==> src/rtl/iir_level_meter_if.sv <==
// Level-meter bus: filtered sample stream in, windowed level results out.
// Latency: n/a (signal bundle only).
// Backpressure: none; the sample side is valid-only, results are a one-cycle pulse plus held values.
// Ports: y/y_valid driven by the filter side (master); level_valid, peak, abs_sum, pass,
//        settled, win_count driven by the meter (slave).
interface iir_level_meter_if #(
    parameter int DATA_W = 32,
    parameter int ACC_W  = 40
);
    logic signed [DATA_W-1:0] y;
    logic                     y_valid;
    logic                     level_valid;
    logic        [DATA_W-1:0] peak;
    logic        [ACC_W-1:0]  abs_sum;
    logic                     pass;
    logic                     settled;
    logic        [15:0]       win_count;

    modport master (
        output y, y_valid,
        input  level_valid, peak, abs_sum, pass, settled, win_count
    );

    modport slave (
        input  y, y_valid,
        output level_valid, peak, abs_sum, pass, settled, win_count
    );
endinterface

==> src/rtl/iir_level_meter.sv <==
// Windowed level meter on the IIR output: peak |y|, sum |y| and a pass/stop flag per WINDOW samples.
// Latency: results and level_valid appear 1 cycle after the edge accepting a window's last sample.
// Backpressure: none; every y_valid sample is consumed, gaps of any length are tolerated.
// Ports: clk, reset (sync, active-low); bus.slave carries y/y_valid in and the results out.
module iir_level_meter #(
    parameter int DATA_W = 32,
    parameter int WINDOW = 24,
    parameter int ACC_W  = 40,
    parameter int SETTLE = 48,
    parameter int THRESH = 524288
) (
    input  logic               clk,
    input  logic               reset,
    iir_level_meter_if.slave   bus
);
    typedef enum logic {
        S_SETTLE  = 1'b0,
        S_MEASURE = 1'b1
    } state_t;

    state_t              state, state_next;
    logic [15:0]         settle_cnt;
    logic [8:0]          sample_cnt;
    logic [DATA_W-1:0]   peak_acc;
    logic [ACC_W-1:0]    sum_acc;

    logic [DATA_W-1:0]   mag;
    logic [DATA_W-1:0]   new_peak;
    logic [ACC_W-1:0]    new_sum;
    logic                accept;
    logic                win_done;

    // |y|; the most negative code has no positive twin, so clamp it to full scale.
    always_comb begin
        mag = bus.y;
        if (bus.y == {1'b1, {(DATA_W-1){1'b0}}})
            mag = {1'b0, {(DATA_W-1){1'b1}}};
        else if (bus.y[DATA_W-1])
            mag = -bus.y;
    end

    // Window totals including the current sample, so the last sample lands in the result.
    assign new_peak = (mag > peak_acc) ? mag : peak_acc;
    assign new_sum  = sum_acc + {{(ACC_W-DATA_W){1'b0}}, mag};

    always_comb begin
        state_next = state;
        accept     = 1'b0;
        win_done   = 1'b0;
        case (state)
            S_SETTLE: begin
                if (bus.y_valid && settle_cnt == 16'(SETTLE - 1))
                    state_next = S_MEASURE;
            end
            S_MEASURE: begin
                accept   = bus.y_valid;
                win_done = bus.y_valid && (sample_cnt == 9'(WINDOW - 1));
            end
            default: state_next = S_SETTLE;
        endcase
    end

    always_ff @(posedge clk) begin
        if (!reset) begin
            if (SETTLE == 0)
                state <= S_MEASURE;
            else
                state <= S_SETTLE;
            settle_cnt      <= '0;
            sample_cnt      <= '0;
            peak_acc        <= '0;
            sum_acc         <= '0;
            bus.level_valid <= 1'b0;
            bus.peak        <= '0;
            bus.abs_sum     <= '0;
            bus.pass        <= 1'b0;
            bus.settled     <= 1'b0;
            bus.win_count   <= '0;
        end else begin
            state           <= state_next;
            bus.level_valid <= win_done;
            // Sticky: once measuring, settled stays up until the next reset.
            if (state_next == S_MEASURE)
                bus.settled <= 1'b1;
            if (state == S_SETTLE && bus.y_valid)
                settle_cnt <= settle_cnt + 16'd1;
            if (win_done) begin
                bus.peak      <= new_peak;
                bus.abs_sum   <= new_sum;
                bus.pass      <= (new_peak >= DATA_W'(THRESH));
                bus.win_count <= bus.win_count + 16'd1;
                peak_acc      <= '0;
                sum_acc       <= '0;
                sample_cnt    <= '0;
            end else if (accept) begin
                peak_acc   <= new_peak;
                sum_acc    <= new_sum;
                sample_cnt <= sample_cnt + 9'd1;
            end
        end
    end
endmodule

==> src/flat_wrapper.sv <==
// flat-port wrapper written by rule: the top's interface ports become plain ports
module iir_level_meter_flat 
#(
    parameter int DATA_W = 32,
    parameter int WINDOW = 24,
    parameter int ACC_W  = 40,
    parameter int SETTLE = 48,
    parameter int THRESH = 524288
)
  (clk, reset, bus_y, bus_y_valid, bus_level_valid, bus_peak, bus_abs_sum, bus_pass, bus_settled, bus_win_count);
  iir_level_meter_if #(.DATA_W(DATA_W), .ACC_W(ACC_W)) bus_i ();
  input  logic clk;
  input  logic reset;
  input wire logic [$bits(bus_i.y)-1:0] bus_y;
  input wire logic [$bits(bus_i.y_valid)-1:0] bus_y_valid;
  output wire logic [$bits(bus_i.level_valid)-1:0] bus_level_valid;
  output wire logic [$bits(bus_i.peak)-1:0] bus_peak;
  output wire logic [$bits(bus_i.abs_sum)-1:0] bus_abs_sum;
  output wire logic [$bits(bus_i.pass)-1:0] bus_pass;
  output wire logic [$bits(bus_i.settled)-1:0] bus_settled;
  output wire logic [$bits(bus_i.win_count)-1:0] bus_win_count;
  assign bus_i.y = bus_y;
  assign bus_i.y_valid = bus_y_valid;
  assign bus_level_valid = bus_i.level_valid;
  assign bus_peak = bus_i.peak;
  assign bus_abs_sum = bus_i.abs_sum;
  assign bus_pass = bus_i.pass;
  assign bus_settled = bus_i.settled;
  assign bus_win_count = bus_i.win_count;
  iir_level_meter #(.DATA_W(DATA_W), .WINDOW(WINDOW), .ACC_W(ACC_W), .SETTLE(SETTLE), .THRESH(THRESH)) u_core (.clk(clk), .reset(reset), .bus(bus_i));
endmodule
==> config.mk <==
export PLATFORM = ihp-sg13g2
export DESIGN_NAME = iir_level_meter_flat
export DESIGN_NICKNAME = d
export VERILOG_FILES = /design/src/rtl/iir_level_meter_if.sv /design/src/rtl/iir_level_meter.sv /design/src/flat_wrapper.sv
export SDC_FILE = /design/constraint.sdc
export NUM_CORES = 1
export LEC_CHECK = 0
export BUFFER_PORTS_ARGS = -buffer_cell sg13g2_buf_1
export CORE_MARGIN = 20
export CORE_UTILIZATION = 35
export DETAILED_ROUTE_END_ITERATION = 10
export SYNTH_ARGS = -nofsm -noshare
export SYNTH_HDL_FRONTEND = slang
export SYNTH_SLANG_ARGS = --single-unit
==> constraint.sdc <==
create_clock -name clk -period 4.2 [get_ports clk]
set_clock_uncertainty 0.15 [all_clocks]
set_input_delay 0.84 -clock clk [delete_from_list [all_inputs] [get_ports clk]]
set_output_delay 0.84 -clock clk [all_outputs]
set_load 0.01 [all_outputs]
==> results.sh, run 1 <==
export IMPL_yosys_area_top_type="dfrbpq_1"
export IMPL_grt_max_degree=17
export IMPL_ys_warn_count=1
export IMPL_synth_distinct_cells=39
export IMPL_clock_latency_ns=0.38
export IMPL_fmax_mhz=262.5
export IMPL_netlist_area_mm2=0.02601
export IMPL_crit_family="simple AND/OR/NAND/NOR gates"
export IMPL_r2r_end="u_core.bus.win_count[15]"
export IMPL_post_cts_repair_setup_buffers=0
export IMPL_yosysMostFrequentCell="nor2_1"
export IMPL_synth_ff_type="dfrbpq_1"
export IMPL_r2r_cells=15
export IMPL_p_leak_nw=2873
export IMPL_n_antenna_cell=0
export IMPL_fin_tns_setup_ns=0
export IMPL_end_kind="flip-flop"
export IMPL_seq_area_mm2=0.009161
export IMPL_grt_pass1_wl_um=91020
export IMPL_critPathRequiredTime_ns=4.31
export IMPL_place_inst=2144
export IMPL_vias=13270
export IMPL_wl_per_cell_um=27.03
export IMPL_numCtsBuffers=49
export IMPL_grt_pass1_vias=13222
export IMPL_syn_to_final_growth_pct=10.27
export IMPL_cts_htree_levels=5
export IMPL_ant_nets=0
export IMPL_timing_critical_path_mode_cell="buf_1"
export IMPL_ctsHoldBuffers=0
export IMPL_period_share_pct=90.69
export IMPL_slowest_delay_ns=0.30
export IMPL_first_pass_iters=5
export IMPL_maxCapViolations=0
export IMPL_violations="fanout limit"
export IMPL_gp_congestion=0.5267
export IMPL_vdd_ir_drop_max_mv=5.768
export IMPL_multi_input_area_mm2=0.01389
export IMPL_clock_sinks=187
export IMPL_drt_wl_total_um=59490
export IMPL_tap_cells=0
export IMPL_whs_path_depth=2
export IMPL_drv_fanout=1
export IMPL_ys_top_cells_by_count="nor2_1, dfrbpq_1, nand2_1"
export IMPL_slew_headroom_pct=83.80
export IMPL_seq_area_frac_synth_pct=35.22
export IMPL_crit_buf_inv=5
export IMPL_crit_chain="buf_1 -> nor4_1 -> nand4_1 -> buf_1 -> buf_1 -> or4_1 -> and3_2 -> nor2_1 -> o21ai_1 -> nor4_2 -> nand4_1 -> nor4_2 -> and3_1 -> a21o_1 -> buf_2 -> buf_1 -> nand3_1 -> o21ai_1 -> a21o_1"
export IMPL_synth_avg_cell_area_um2=13.58
export IMPL_antenna_found_initial=0
export IMPL_grt_use_total_pct=7.902
export IMPL_hold_path_class="reg -> reg"
export IMPL_clock_path_buffers=3
export IMPL_fillers=4702
export IMPL_rsz0062_at_grt="no"
export IMPL_slew_violations=0
export IMPL_path_max_fanout=8
export IMPL_port_buffers=124
export IMPL_fin_cells=2201
export IMPL_min_from="u_core.bus.abs_sum[26]"
export IMPL_worstSetupPathType="in -> reg"
export IMPL_syn_inst=1916
export IMPL_die_y_um=312.6
export IMPL_layout_min_cycle_time_ns=3.809
export IMPL_worstReg2RegStart="u_core.state"
export IMPL_cts_resized=0
export IMPL_cpMaxStageDelayCell="nor4_1"
export IMPL_worstMarginPinSlew_ns=0.4062
export IMPL_hold_worst_slack_ns=0.1321
export IMPL_status="complete, but fails checks"
export IMPL_hold_end="u_core.bus.abs_sum[26]"
export IMPL_drive_gt1_share_pct=5.361
export IMPL_fin_util_pct=39.27
export IMPL_drc=0
export IMPL_start_util_pct=35.61
export IMPL_crit_path_start_kind="input port"
export IMPL_post_dp_hpwl_um=49080
export IMPL_nets=2233
export IMPL_io_pins=126
export IMPL_netlist_top_cells_area="dfrbpq_1, nor2_1, xnor2_1, nand2_1, buf_1"
export IMPL_arrival_ns=3.92
export IMPL_dieArea_mm2=0.09773
export IMPL_path_clk_slew_ns=0.03
export IMPL_yosysTopAreaCellShare_pct=35.22
export IMPL_ctsRootBufferMaster="buf_8"
export IMPL_rows=71
export IMPL_hold_viol=0
export IMPL_coreArea_mm2=0.07304
export IMPL_drt_iter0_drc=827
export IMPL_cts_tree="done"
export IMPL_r2r_slack_ns=1.31
export IMPL_vias_per_cell=6.029
export IMPL_ys_ff_latch=187
export IMPL_overflow=0
export IMPL_fp_dieW_um=312.6
export IMPL_power_density_mw_per_mm2=155.6
export IMPL_setup_viol=0
worst max-delay path by stage:
stage                        start             endpoint  slack (ns)  cells after the start
after detailed placement  bus_y[0]   u_core.sum_acc[27]       -0.02                     20
after CTS                 bus_y[0]   u_core.sum_acc[27]        0.37                     20
after global routing      bus_y[0]   u_core.sum_acc[28]        0.18                     20
final                     bus_y[0]   u_core.bus.peak[7]        0.39                     19
after floorplan           bus_y[1]  u_core.peak_acc[19]        0.47                     23
after global placement    bus_y[0]   u_core.sum_acc[28]        0.05                     20
flip-flops by register name, indices dropped and copies added, names as in the netlist, 9 cells and up:
signal,flops
u_core.settle_cnt,16
u_core.bus.peak,31
u_core.sum_acc,40
u_core.bus.abs_sum,40
u_core.bus.win_count,16
u_core.peak_acc,31
u_core.sample_cnt,9
power breakdown:
group | internal [W] | total (W) | switching (W)
clock | 0.00114 | 0.00172 | 0.000579
combinational | 0.000103 | 0.000334 | 0.000231
sequential | 0.00241 | 0.00241 | 0.00000146
layer usage:
layer	wire length, um	global-route usage (%)
Metal3	24830	12.01
Metal5	6	0
Metal2	31820	20.10
Metal4	2830	0.3607
cells by family (layout without fill, tap and decap cells):
kind of cell,count (synthesis),count (layout),synth area share (%)
other,2,188,0.05580
muxes,16,16,1.116
AOI/OAI and AO/OA,348,348,13.63
and+or+nand+nor,852,852,28.94
DFF,187,187,35.22
xor gates and xnor gates,174,174,9.710
buffers and inverters,337,436,11.33
worst reg2reg max path: cells and delay by family (launching register included):
family,cells,stage delay (ns)
and+or+nand+nor,14,2.29
xor gates and xnor gates,1,0.11
DFF,1,0.21
cell type report:
| type | count | share of cell area (%) |
|---|---|---|
| multi-input cells | 1390 | 48.43 |
| tie cells | 188 | 4.756 |
| clock inverters | 5 | 0.09488 |
| inverters | 71 | 1.347 |
| flip-flops and latches | 187 | 31.94 |
| clock buffers | 49 | 5.244 |
| repair buffers | 311 | 8.197 |
cell usage in the layout, fill, tap and decap left out, types with 38 or more instances in the layout:
master      n
o21ai_1   124
nor2_1    266
nand3_1    85
inv_1      76
nor3_1     53
buf_1     289
a21oi_1   119
xnor2_1   121
nand4_1    38
tiehi     187
nand2_1   183
dfrbpq_1  187
xor2_1     53
a21o_1     40
metrics by stage:
stage          total power (W)  setup WS [ns]  instance area [um^2]
2_1_floorplan         0.002688         0.4687                 27360
3_3_place_gp          0.002757        0.05223                 27130
3_5_place_dp          0.002762       -0.01509                 27130
4_1_cts               0.004482         0.3709                 28660
5_1_grt               0.004603         0.1786                 28690
6_report              0.004465         0.3910                 28690
No activity file was read; power rests on OpenSTA's default activity.
==> run 2: changes to the inputs <==
==> constraint.sdc (replaced) <==
create_clock -name clk -period 4.1 [get_ports clk]
set_clock_uncertainty 0.15 [all_clocks]
set_input_delay 0.82 -clock clk [delete_from_list [all_inputs] [get_ports clk]]
set_output_delay 0.82 -clock clk [all_outputs]
set_load 0.01 [all_outputs]
==> results.sh, run 2 (synthesized netlist as in run 1, its figures left out) <==
export IMPL_drc=0
export IMPL_vias_per_cell=5.999
export IMPL_crit_family="compound AO/OA/AOI/OAI gates"
export IMPL_path_max_fanout=8
export IMPL_crit_chain="buf_1 -> nor4_1 -> buf_1 -> buf_2 -> nand3_1 -> a221oi_1 -> and2_1 -> a22oi_1 -> o21ai_1 -> nand3_1 -> o21ai_1 -> buf_2 -> a21o_1 -> a21oi_2 -> o21ai_1 -> and2_1 -> buf_8 -> nand4_1 -> xor2_1 -> a21oi_1"
export IMPL_setup_viol=0
export IMPL_n_antenna_cell=0
export IMPL_ctsRootBufferMaster="buf_8"
export IMPL_hold_viol=0
export IMPL_power_total_w=0.004581
export IMPL_rsz0062_at_grt="no"
export IMPL_vias=13276
export IMPL_overflow=0
export IMPL_post_cts_repair_setup_buffers=0
export IMPL_crit_buf_inv=5
export IMPL_tap_cells=0
export IMPL_dieArea_mm2=0.09773
export IMPL_r2r_end="u_core.bus.win_count[15]"
export IMPL_port_buffers=124
export IMPL_ant_nets=0
export IMPL_fin_cells=2213
export IMPL_multi_input_area_mm2=0.01389
export IMPL_place_inst=2159
export IMPL_cp_endpoint="u_core.bus.abs_sum[37]"
export IMPL_rows=71
export IMPL_vdd_ir_drop_max_mv=3.850
export IMPL_coreArea_mm2=0.07304
export IMPL_swShare_pct=18.26
export IMPL_grt_pass1_vias=13234
export IMPL_post_dp_hpwl_um=49590
export IMPL_power_frac_clock_pct=38.6
export IMPL_nets=2245
export IMPL_timing_critical_path_mode_cell="o21ai_1"
export IMPL_r2r_slack_ns=1.31
export IMPL_hold_path_class="reg -> reg"
export IMPL_drt_wl_total_um=59830
export IMPL_path_clk_slew_ns=0.03
export IMPL_hold_worst_slack_ns=0.1309
export IMPL_period_share_pct=92.94
export IMPL_maxCapViolations=0
export IMPL_seq_area_mm2=0.009161
export IMPL_mostFrequentLayoutCell="buf_1"
export IMPL_clock_sinks=187
export IMPL_power_switching_w=0.0008364
export IMPL_drt_iter0_drc=796
export IMPL_slew_headroom_pct=81.25
export IMPL_fp_dieW_um=312.6
export IMPL_grt_use_total_pct=7.943
export IMPL_clock_path_buffers=3
export IMPL_reg_top3="u_core.bus.abs_sum x40, u_core.sum_acc x40"
export IMPL_finalInstanceArea_mm2=0.02884
export IMPL_io_pins=126
export IMPL_clock_latency_ns=0.39
export IMPL_internal_power_w=0.003741
export IMPL_startpoint="bus_y[0]"
export IMPL_wl_per_cell_um=27.04
export IMPL_antenna_found_initial=0
export IMPL_grt_max_degree=17
export IMPL_start_util_pct=35.61
export IMPL_grt_pass1_wl_um=91560
export IMPL_fillers=4690
export IMPL_syn_to_final_growth_pct=10.86
export IMPL_die_y_um=312.6
export IMPL_fin_tns_setup_ns=0
export IMPL_numCtsBuffers=49
export IMPL_r2r_cells=15
export IMPL_fmax_mhz=262.4
export IMPL_end_kind="flip-flop"
export IMPL_status="complete, but fails checks"
export IMPL_cts_htree_levels=5
export IMPL_slowest_delay_ns=0.36
export IMPL_crit_path_start_kind="input port"
export IMPL_critPathRequiredTime_ns=4.20
export IMPL_ctsHoldBuffers=0
export IMPL_gp_congestion=0.5397
export IMPL_p_leak_nw=2870
export IMPL_worstMarginPinSlew_ns=0.4700
export IMPL_cpMaxStageDelayCell="a221oi_1"
export IMPL_cts_tree="done"
export IMPL_violations="fanout limit"
export IMPL_arrival_ns=3.91
export IMPL_cp_num_cells=20
export IMPL_final_cell_mix="buf_1, nor2_1, dfrbpq_1, tiehi, nand2_1"
export IMPL_first_pass_iters=4
export IMPL_power_density_mw_per_mm2=158.8
export IMPL_place_area_mm2=0.02731
export IMPL_drive_gt1_share_pct=5.603
export IMPL_slew_violations=0
export IMPL_p_comb_share_pct=7.5
export IMPL_p_seq_share_pct=54.0
export IMPL_drv_fanout=1
export IMPL_cts_resized=0
export IMPL_worstReg2RegStart="u_core.state"
export IMPL_worstSetupPathType="in -> reg"
export IMPL_layout_min_cycle_time_ns=3.811
## run 2: cell types whose count changed in the layout (fill, tap and decap cells not counted)
cell	delta
buf_1	+6
buf_4	+2
buf_8	+3
buf_2	+1
## run 2: cell type report
cell class	instances	share of cell area, %
clock buffer	49	5.216
clock inverter	5	0.09438
inverter	71	1.340
multi-input combinational	1390	48.17
sequential	187	31.77
tie	188	4.731
timing repair buffer	323	8.683
## run 2: routing by layer
metal / global-route usage (%) / vias to the layer above / wire length, um
Metal1: - / 6880 / -
Metal2: 20.50 / 5977 / 31800
Metal3: 11.85 / 415 / 25060
Metal4: 0.3520 / 4 / 2935
Metal5: 0 / - / 30
## run 2: worst register-to-register path: stages, from the launching register on
cell and delay, ns:
dfrbpq_1 0.21, and2_1 0.21, nand3_1 0.16, nor2_1 0.20, and3_1 0.24, nand4_1 0.19
nor2_1 0.16, nand3_1 0.15, nor2_1 0.12, and2_1 0.14, and3_1 0.17, nand3_1 0.14
nor2_1 0.14, nand3_1 0.12, xor2_1 0.11, nor2_1 0.06
## run 2: worst min path at each step
stage,to,from,cells past startpoint,slack [ns]
2_1_floorplan,u_core.bus.abs_sum[26],u_core.bus.abs_sum[26],2,0.14
6_report,u_core.bus.abs_sum[26],u_core.bus.abs_sum[26],2,0.13
3_3_place_gp,u_core.bus.abs_sum[26],u_core.bus.abs_sum[26],2,0.13
5_1_grt,u_core.bus.abs_sum[26],u_core.bus.abs_sum[26],2,0.15
3_5_place_dp,u_core.bus.abs_sum[26],u_core.bus.abs_sum[26],2,0.13
4_1_cts,u_core.bus.abs_sum[26],u_core.bus.abs_sum[26],2,0.14
## run 2: power groups by stage
stage | Combinational (W) | Sequential, W | Clock (W)
global route | 0.000379 | 0.00247 | 0.00187
detailed placement | 0.000335 | 0.00250 | 0
CTS | 0.000337 | 0.00247 | 0.00179
floorplan | 0.000259 | 0.00249 | 0
global placement | 0.000330 | 0.00250 | 0
finish | 0.000342 | 0.00247 | 0.00177
## run 2: metrics by stage
stage / setup slack, ns / utilization, %
after floorplan: 0.3887 / -
after global placement: 0.07608 / 37.38
after detailed placement: -0.04154 / 37.38
after CTS: 0.3556 / 39.48
after global routing: 0.08894 / 39.48
final: 0.2894 / 39.48
==> run 3: changes to the inputs <==
--- a/config.mk
+++ b/config.mk
@@ -9,6 +9,7 @@
 export CORE_MARGIN = 20
 export CORE_UTILIZATION = 35
 export DETAILED_ROUTE_END_ITERATION = 10
+export PLACE_DENSITY = 0.55
 export SYNTH_ARGS = -nofsm -noshare
 export SYNTH_HDL_FRONTEND = slang
 export SYNTH_SLANG_ARGS = --single-unit
==> results.sh, run 3 (synthesized netlist as in run 1, its figures left out) <==
export IMPL_wl_per_cell_um=27.48
export IMPL_r2r_slack_ns=1.29
export IMPL_post_dp_hpwl_um=50330
export IMPL_drt_wl_total_um=61450
export IMPL_p_comb_share_pct=7.5
export IMPL_ctsRootBufferMaster="buf_8"
export IMPL_grt_pass1_vias=13452
export IMPL_power_frac_clock_pct=39.0
export IMPL_finalInstanceArea_mm2=0.02900
export IMPL_dieArea_mm2=0.09773
export IMPL_maxCapViolations=0
export IMPL_period_share_pct=92.63
export IMPL_crit_path_start_kind="input port"
export IMPL_power_switching_w=0.0008713
export IMPL_grt_pass1_wl_um=93540
export IMPL_rsz0062_at_grt="no"
export IMPL_r2r_cells=15
export IMPL_power_density_mw_per_mm2=159.2
export IMPL_reg_top3="u_core.bus.abs_sum x40, u_core.sum_acc x40"
export IMPL_place_area_mm2=0.02745
export IMPL_critPathRequiredTime_ns=4.20
export IMPL_hold_path_class="reg -> reg"
export IMPL_wl_metal3_um=26670
export IMPL_clock_sinks=187
export IMPL_wl_metal2_um=31570
export IMPL_cts_tree="done"
export IMPL_fin_util_pct=39.70
export IMPL_slew_headroom_pct=82.98
export IMPL_first_pass_iters=5
export IMPL_die_y_um=312.6
export IMPL_slew_violations=0
export IMPL_place_inst=2180
export IMPL_syn_to_final_growth_pct=11.48
export IMPL_ant_nets=0
export IMPL_fmax_mhz=263.3
export IMPL_tap_cells=0
export IMPL_start_util_pct=35.61
export IMPL_numCtsBuffers=49
export IMPL_clock_path_buffers=3
export IMPL_p_leak_nw=2848
export IMPL_n_antenna_cell=0
export IMPL_layout_min_cycle_time_ns=3.798
export IMPL_fin_tns_setup_ns=0
export IMPL_grt_max_degree=17
export IMPL_arrival_ns=3.90
export IMPL_drc=0
export IMPL_vdd_ir_drop_max_mv=5.097
export IMPL_cts_htree_levels=5
export IMPL_drive_gt1_share_pct=5.680
export IMPL_r2r_end="u_core.bus.win_count[15]"
export IMPL_internal_power_w=0.003744
export IMPL_whs_path_depth=2
export IMPL_fp_dieW_um=312.6
export IMPL_overflow=0
export IMPL_antenna_found_initial=0
export IMPL_final_cell_mix="buf_1, nor2_1, dfrbpq_1, tiehi, nand2_1"
export IMPL_clock_latency_ns=0.38
export IMPL_grt_use_total_pct=8.122
export IMPL_status="complete, but fails checks"
export IMPL_worstMarginPinSlew_ns=0.4267
export IMPL_swShare_pct=18.87
export IMPL_end_kind="flip-flop"
export IMPL_vias=13337
export IMPL_min_from="u_core.bus.pass"
export IMPL_port_buffers=124
export IMPL_setup_viol=0
export IMPL_path_clk_slew_ns=0.03
export IMPL_nets=2268
export IMPL_worstReg2RegStart="u_core.state"
export IMPL_p_seq_share_pct=53.5
export IMPL_ctsHoldBuffers=0
export IMPL_gp_congestion=0.5126
export IMPL_hold_viol=0
export IMPL_rows=71
export IMPL_drv_fanout=1
export IMPL_coreArea_mm2=0.07304
export IMPL_vias_per_cell=5.965
export IMPL_drt_iter0_drc=796
export IMPL_worstSetupPathType="in -> reg"
export IMPL_wl_metal4_um=3203
export IMPL_hold_end="u_core.bus.pass"
export IMPL_fin_cells=2236
export IMPL_mostFrequentLayoutCell="buf_1"
export IMPL_violations="fanout limit"
export IMPL_io_pins=126
export IMPL_path_max_fanout=7
export IMPL_power_total_w=0.004618
-- run 3: layout make-up --
class | count | area [um^2]
flip-flops and latches | 187 | 9161
repair buffers | 346 | 2665
fillers | 4742 | 44040
clock buffers | 49 | 1504
inverters | 71 | 386.5
tie cells | 188 | 1364
multi-input cells | 1390 | 13890
clock inverters | 5 | 27.22
-- run 3: worst max-delay path by stage --
stage	startpoint	to	slack, ns	cells after the start
after floorplan	bus_y[1]	u_core.peak_acc[19]	0.39	23
after global placement	bus_y[1]	u_core.sum_acc[39]	-0.01	20
after detailed placement	bus_y[2]	u_core.sum_acc[39]	-0.1	20
after CTS	bus_y[2]	u_core.sum_acc[39]	0.32	20
after global routing	bus_y[2]	u_core.sum_acc[28]	0.08	19
final	bus_y[22]	u_core.bus.peak[4]	0.30	19
-- run 3: power by group through the flow --
stage / clock, W / combinational [W] / sequential, W
after detailed placement: 0 / 0.000341 / 0.00250
after global placement: 0 / 0.000338 / 0.00250
after floorplan: 0 / 0.000259 / 0.00249
after CTS: 0.00184 / 0.000343 / 0.00247
final: 0.00180 / 0.000345 / 0.00247
after global routing: 0.00191 / 0.000387 / 0.00247
-- run 3: repair_timing --
| item | 4_1_cts | 5_1_grt |
|---|---|---|
| resized for setup | 0 | 0 |
| setup endpoints to repair | 0 | 5 |
| setup buffers | 0 | 2 |
| endpoints found under the hold margin | 0 | 0 |
-- run 3: worst max-delay path: stages --
cell and delay, ns:
buf_1 0.12, nor4_1 0.36, nand2_1 0.26, or4_1 0.28
a221oi_1 0.21, buf_1 0.19, nor2_2 0.09, xnor2_1 0.11
a221oi_1 0.12, nand4_1 0.18, or2_1 0.18, nor4_2 0.17
and3_1 0.16, a21o_1 0.11, buf_4 0.14, buf_2 0.14
nor2_1 0.05, a21oi_1 0.14, o21ai_1 0.08
-- run 3: per-stage QoR --
stage | setup WS (ns) | hold slack [ns]
5_1_grt | 0.08247 | 0.1501
3_3_place_gp | -0.01391 | 0.1250
6_report | 0.3020 | 0.1298
3_5_place_dp | -0.09937 | 0.1264
4_1_cts | 0.3174 | 0.1346
2_1_floorplan | 0.3887 | 0.1372
-- run 3: per-layer routing --
| metal | vias to the layer above | track usage, % | share of wire, % |
|---|---|---|---|
| Metal5 | - | 0 | 0.016 |
| Metal4 | 2 | 0.4172 | 5.2 |
| Metal3 | 406 | 12.77 | 43 |
| Metal2 | 6007 | 20.09 | 51 |
| Metal1 | 6922 | - | - |
